### config.mk
export PLATFORM = ihp-sg13g2
export DESIGN_NAME = gate_tt_sweeper
export DESIGN_NICKNAME = d
export VERILOG_FILES = /design/src/rtl/gate_tt_pkg.sv /design/src/rtl/gate_tt_sweeper_settle_timer.sv /design/src/rtl/gate_tt_sweeper.sv
export SDC_FILE = /design/constraint.sdc
export NUM_CORES = 1
export LEC_CHECK = 0
export ABC_AREA = 1
export ABC_CLOCK_PERIOD_IN_PS = 1400
export BUFFER_PORTS_ARGS = -buffer_cell sg13g2_buf_2
export CAP_MARGIN = 20
export CELL_PAD_IN_SITES_DETAIL_PLACEMENT = 1
export CELL_PAD_IN_SITES_GLOBAL_PLACEMENT = 1
export CORE_AREA = 20 20 84 87
export DETAILED_ROUTE_END_ITERATION = 12
export DIE_AREA = 0 0 104 107
export PLACE_DENSITY = 0.83
export SLEW_MARGIN = 40
export SYNTH_ARGS = -nofsm -noshare
export SYNTH_HDL_FRONTEND = slang
export SYNTH_HIERARCHICAL = 1
export SYNTH_SLANG_ARGS = --single-unit
export TNS_END_PERCENT = 20
### constraint.sdc
create_clock -name clk -period 1.4 [get_ports clk]
set_input_delay 0.21 -clock clk [delete_from_list [all_inputs] [get_ports clk]]
set_output_delay 0.21 -clock clk [all_outputs]
set_load 0.05 [all_outputs]
### src/rtl/gate_tt_pkg.sv
// Shared types and constants for the gate truth-table sweeper.
package gate_tt_pkg;

    typedef enum logic [1:0] {
        IDLE  = 2'd0,
        APPLY = 2'd1,
        DONE  = 2'd2
    } state_t;

    localparam int VEC_COUNT = 4;

    // Truth tables indexed by {a,b}
    localparam logic [3:0] NAND_TT = 4'b0111;
    localparam logic [3:0] AND_TT  = 4'b1000;
    localparam logic [3:0] OR_TT   = 4'b1110;
    localparam logic [3:0] NOR_TT  = 4'b0001;
    localparam logic [3:0] XOR_TT  = 4'b0110;
    localparam logic [3:0] XNOR_TT = 4'b1001;

endpackage

### src/rtl/gate_tt_sweeper_settle_timer.sv
// Loadable down-counter that stops at zero; zero flags the end of a settle window.
module settle_timer #(
    parameter int WIDTH = 2
) (
    input  logic             clk,
    input  logic             rst_n,
    input  logic             load,
    input  logic [WIDTH-1:0] load_val,
    input  logic             en,
    output logic             zero
);

    logic [WIDTH-1:0] cnt;

    always_ff @(posedge clk or negedge rst_n) begin
        if (!rst_n) begin
            cnt <= '0;
        end else if (load) begin
            cnt <= load_val;
        end else if (en && (cnt != '0)) begin
            cnt <= cnt - 1'b1;
        end
    end

    assign zero = (cnt == '0);

endmodule

### src/rtl/gate_tt_sweeper.sv
// Drives a 2-input gate through all four input vectors and scores its truth table.
module gate_tt_sweeper
    import gate_tt_pkg::*;
#(
    parameter int         SETTLE_CYCLES = 2,
    parameter logic [3:0] EXP_TT        = NAND_TT
) (
    input  logic       clk,
    input  logic       rst_n,
    input  logic       start,
    input  logic       y_in,
    output logic       a_out,
    output logic       b_out,
    output logic       busy,
    output logic       done,
    output logic       pass,
    output logic [3:0] obs_tt,
    output logic [3:0] mismatch,
    output logic [2:0] err_cnt
);

    localparam int               CNT_W    = $clog2(SETTLE_CYCLES + 1);
    localparam logic [CNT_W-1:0] RELOAD   = CNT_W'(SETTLE_CYCLES - 1);
    localparam logic [1:0]       LAST_IDX = 2'(VEC_COUNT - 1);

    generate
        if (SETTLE_CYCLES < 1 || SETTLE_CYCLES > 255) begin : g_bad_settle
            $error("gate_tt_sweeper: SETTLE_CYCLES must be in 1..255");
        end
    endgenerate

    state_t     state;
    logic [1:0] idx;
    logic       timer_load;
    logic       timer_en;
    logic       timer_zero;
    logic       sample_hit;
    logic       mis_bit;

    assign sample_hit = (state == APPLY) && timer_zero;
    assign mis_bit    = y_in ^ EXP_TT[idx];
    assign timer_en   = (state == APPLY);
    assign timer_load = ((state == IDLE) && start) || (sample_hit && (idx != LAST_IDX));

    settle_timer #(
        .WIDTH(CNT_W)
    ) u_settle_timer (
        .clk     (clk),
        .rst_n   (rst_n),
        .load    (timer_load),
        .load_val(RELOAD),
        .en      (timer_en),
        .zero    (timer_zero)
    );

    // pass is resolved on the final sample edge so it is already valid alongside done
    always_ff @(posedge clk or negedge rst_n) begin
        if (!rst_n) begin
            state    <= IDLE;
            idx      <= 2'd0;
            a_out    <= 1'b0;
            b_out    <= 1'b0;
            busy     <= 1'b0;
            done     <= 1'b0;
            pass     <= 1'b0;
            obs_tt   <= 4'b0;
            mismatch <= 4'b0;
            err_cnt  <= 3'd0;
        end else begin
            case (state)
                IDLE: begin
                    done <= 1'b0;
                    if (start) begin
                        state    <= APPLY;
                        busy     <= 1'b1;
                        idx      <= 2'd0;
                        a_out    <= 1'b0;
                        b_out    <= 1'b0;
                        pass     <= 1'b0;
                        obs_tt   <= 4'b0;
                        mismatch <= 4'b0;
                        err_cnt  <= 3'd0;
                    end
                end
                APPLY: begin
                    if (timer_zero) begin
                        obs_tt[idx]   <= y_in;
                        mismatch[idx] <= mis_bit;
                        err_cnt       <= err_cnt + {2'b00, mis_bit};
                        if (idx == LAST_IDX) begin
                            state <= DONE;
                            busy  <= 1'b0;
                            done  <= 1'b1;
                            idx   <= 2'd0;
                            a_out <= 1'b0;
                            b_out <= 1'b0;
                            pass  <= (err_cnt == 3'd0) && !mis_bit;
                        end else begin
                            idx            <= idx + 2'd1;
                            {a_out, b_out} <= idx + 2'd1;
                        end
                    end
                end
                DONE: begin
                    done  <= 1'b0;
                    state <= IDLE;
                end
                default: begin
                    state <= IDLE;
                end
            endcase
        end
    end

endmodule

==> flow_metrics.py <==
metrics = {
    "status": {
        "status": "finished clean",
    },
    "place": {
        "place.gp.congestion": 0.473,
        "dpl_cell_area_um2": 1900,
        "hpwlAfterDp_um": 2620,
        "io_buffers": 19,
        "post-place-ws_ns": 0.256,
    },
    "timing": {
        "setup_viol": 0,
        "tns_ns": 0,
        "finalMaxSlewViolations": 0,
        "hold_ws_ns": 0.203,
        "tightest_slew_ns": 0.239,
        "slew_headroom": 0.905,
        "period_share": 0.834,
        "grt_setup_unrepaired": "no",
        "worst_slack_ns": 0.232,
        "fanout_violations": 0,
        "clock.fmax_mhz": 856,
        "min_period_ns": 1.17,
        "hold_violations": 0,
        "skew_ns": 0.00912,
    },
    "min_path": {
        "hold_path_class": "input port to flop",
    },
    "global_route": {
        "grt_start_max_net_pins": 9,
        "track_usage": 0.0432,
        "grtUsagemetal2": 0.131,
        "top_usage_layer": "Metal2",
        "first_global_vias": 834,
        "grt_pass1_wl_um": 5050,
        "grt.overflow.total": 0,
        "antenna_found_initial": 0,
        "gr-usage-metal4": 0.00184,
        "use_metal3": 0.0529,
    },
    "pwr": {
        "switching_share": 0.391,
        "p_switching_uw": 893,
        "p_int_mw": 1.39,
        "seqPwrFrac": 0.492,
        "power_density_nw_per_um2": 1170,
        "total_power_mw": 2.28,
        "p_comb_frac": 0.425,
        "leakage_nw": 129,
        "peakVddDrop_uv": 7600,
        "power_frac_clock": 0.083,
    },
    "yosys": {
        "syn-mean-instance-area_um2": 15.4,
        "ys_types": 24,
        "yosys_warnings": 4,
        "yosysSeqAreaShare": 0.535,
        "postSynthCellCount": 113,
        "syn_nets": 117,
        "syn_area_um2": 1740,
        "synth-seq-cells": 19,
    },
    "die": {
        "rows": 17,
        "die-area_um2": 11100,
        "taps": 0,
        "initial_core_util": 0.424,
        "die_width_um": 104,
        "die_h_um": 107,
        "fp.coreArea_um2": 4100,
        "ioPinCount": 20,
    },
    "cells_and_area": {
        "drive_above_1_share": 0.266,
        "antenna_cells": 0,
        "areaGrowthSynthToFinish_pct": 12.3,
        "layout_common_cells": "24 x buf_2, 19 x dfrbpq_1, 18 x inv_1, 15 x nand2_1, 15 x o21ai_1",
        "layout.nets": 144,
        "fin_area_um2": 1950,
        "final_common_cell": "buf_2",
    },
    "critical_path": {
        "crit_arrival_ns": 1.24,
        "critical_path_class": "flop to flop",
        "critical_path.max_fanout": 8,
        "start_kind": "flop",
        "setup.worst_path.end_class": "flop",
        "cp_data_required_time_ns": 1.47,
    },
    "clock_network": {
        "cts_sinks": 19,
        "htreeDepth": 2,
        "clk_path_buf_depth": 2,
        "cts_setup_buffers": 0,
        "cts_resized": 0,
        "clkLatencyLatePin_ns": 0.19,
        "cts_root_buf": "buf_2",
        "hold_buffers": 0,
        "numCtsBuffers": 5,
        "cts_tree": "built",
        "clkTransAtPathRegs_ns": 0.06,
    },
    "routing": {
        "post-route-drc-count": 0,
        "viasPerCell": 5.58,
        "ant_nets": 0,
        "post_drt_wl_per_cell_um": 23.5,
        "drt-initial-drc-count": 49,
        "dr.pass1.iters": 4,
        "num_vias": 775,
        "totalWireLength_um": 3270,
    },
    "job": {
        "maxCapViolations": 0,
    },
}
## synthesized netlist by cell type (all sizes together)
cell | number | share of area
nand2b | 3 | 0.016
o21ai | 15 | 0.078
nand4 | 4 | 0.025
dfrbpq | 19 | 0.53
nor2 | 7 | 0.031
nor2b | 2 | 0.013
nand3b | 1 | 0.0073
a21o | 1 | 0.0073
tielo | 1 | 0.0042
buf | 3 | 0.026
a21oi | 9 | 0.056
nand2 | 17 | 0.075
nand3 | 7 | 0.036
tiehi | 1 | 0.0042
inv | 22 | 0.080
nor3 | 1 | 0.0052
## power by group through the flow
stage	combinational, mW	clock [mW]	sequential (mW)
after floorplan	0.498	0	1.37
after global placement	0.949	0	1.13
after detailed placement	0.983	0	1.14
after CTS	0.987	0.196	1.13
after global routing	1.05	0.215	1.14
final	0.970	0.190	1.12
## registers in the layout, indices dropped and copies added (netlist names)
signal              flops
err_cnt                 3
done                    1
busy                    1
idx                     1
mismatch                3
state                   2
obs_tt                  4
pass                    1
b_out                   1
u_settle_timer/cnt      2
## per-layer routing
layer / wire length, um / share of wire / vias to the layer above
Metal3: 1150 / 0.35 / 6
Metal2: 2090 / 0.64 / 344
Metal1: - / - / 425
Metal4: 33 / 0.010 / 0
Metal5: 0 / 0 / -
## layout make-up
type | count | area [um2]
multi-input combinational | 67 | 610
clock inverter | 1 | 5.44
tie | 2 | 14.5
sequential | 19 | 931
inverter | 22 | 140
fill | 306 | 2150
clock buffer | 5 | 45.4
timing repair buffer | 23 | 209
## kinds of logic (layout without fill, tap and decap cells)
kind of cell	Yosys count	count (layout)	share of synthesized area
other	2	2	0.00834
buffers and inverters	25	51	0.106
AOI/OAI and AO/OA	25	25	0.142
and+or+nand+nor	42	42	0.209
DFF	19	19	0.535
## worst max-delay path: stages, from the launching register on
cell,delay [ns]
dfrbpq_1,0.22
nor2_1,0.11
nand3_1,0.09
buf_1,0.18
o21ai_1,0.26
a21oi_1,0.10
a21oi_1,0.09
## worst paths after layout
path | start | end | slack, ns | cells after the start
setup / recovery | u_settle_timer/cnt[0] | u_settle_timer/cnt[0] | 0.23 | 6
hold / removal | y_in | mismatch[1] | 0.20 | 2
setup reg to reg | u_settle_timer/cnt[0] | u_settle_timer/cnt[0] | 0.23 | 6
hold reg to reg | mismatch[1] | mismatch[1] | 0.30 | 2
max in group asynchronous | rst_n | mismatch[1] | 0.88 | 2
min in group asynchronous | rst_n | obs_tt[1] | 0.22 | 1
## per-stage QoR
stage / cells / utilization
after global placement: 133 / 0.464
after floorplan: 113 / -
after detailed placement: 133 / 0.464
after CTS: 139 / 0.476
final: 139 / 0.476
after global routing: 139 / 0.476
Note: power is estimated with default switching activity, not from simulation.
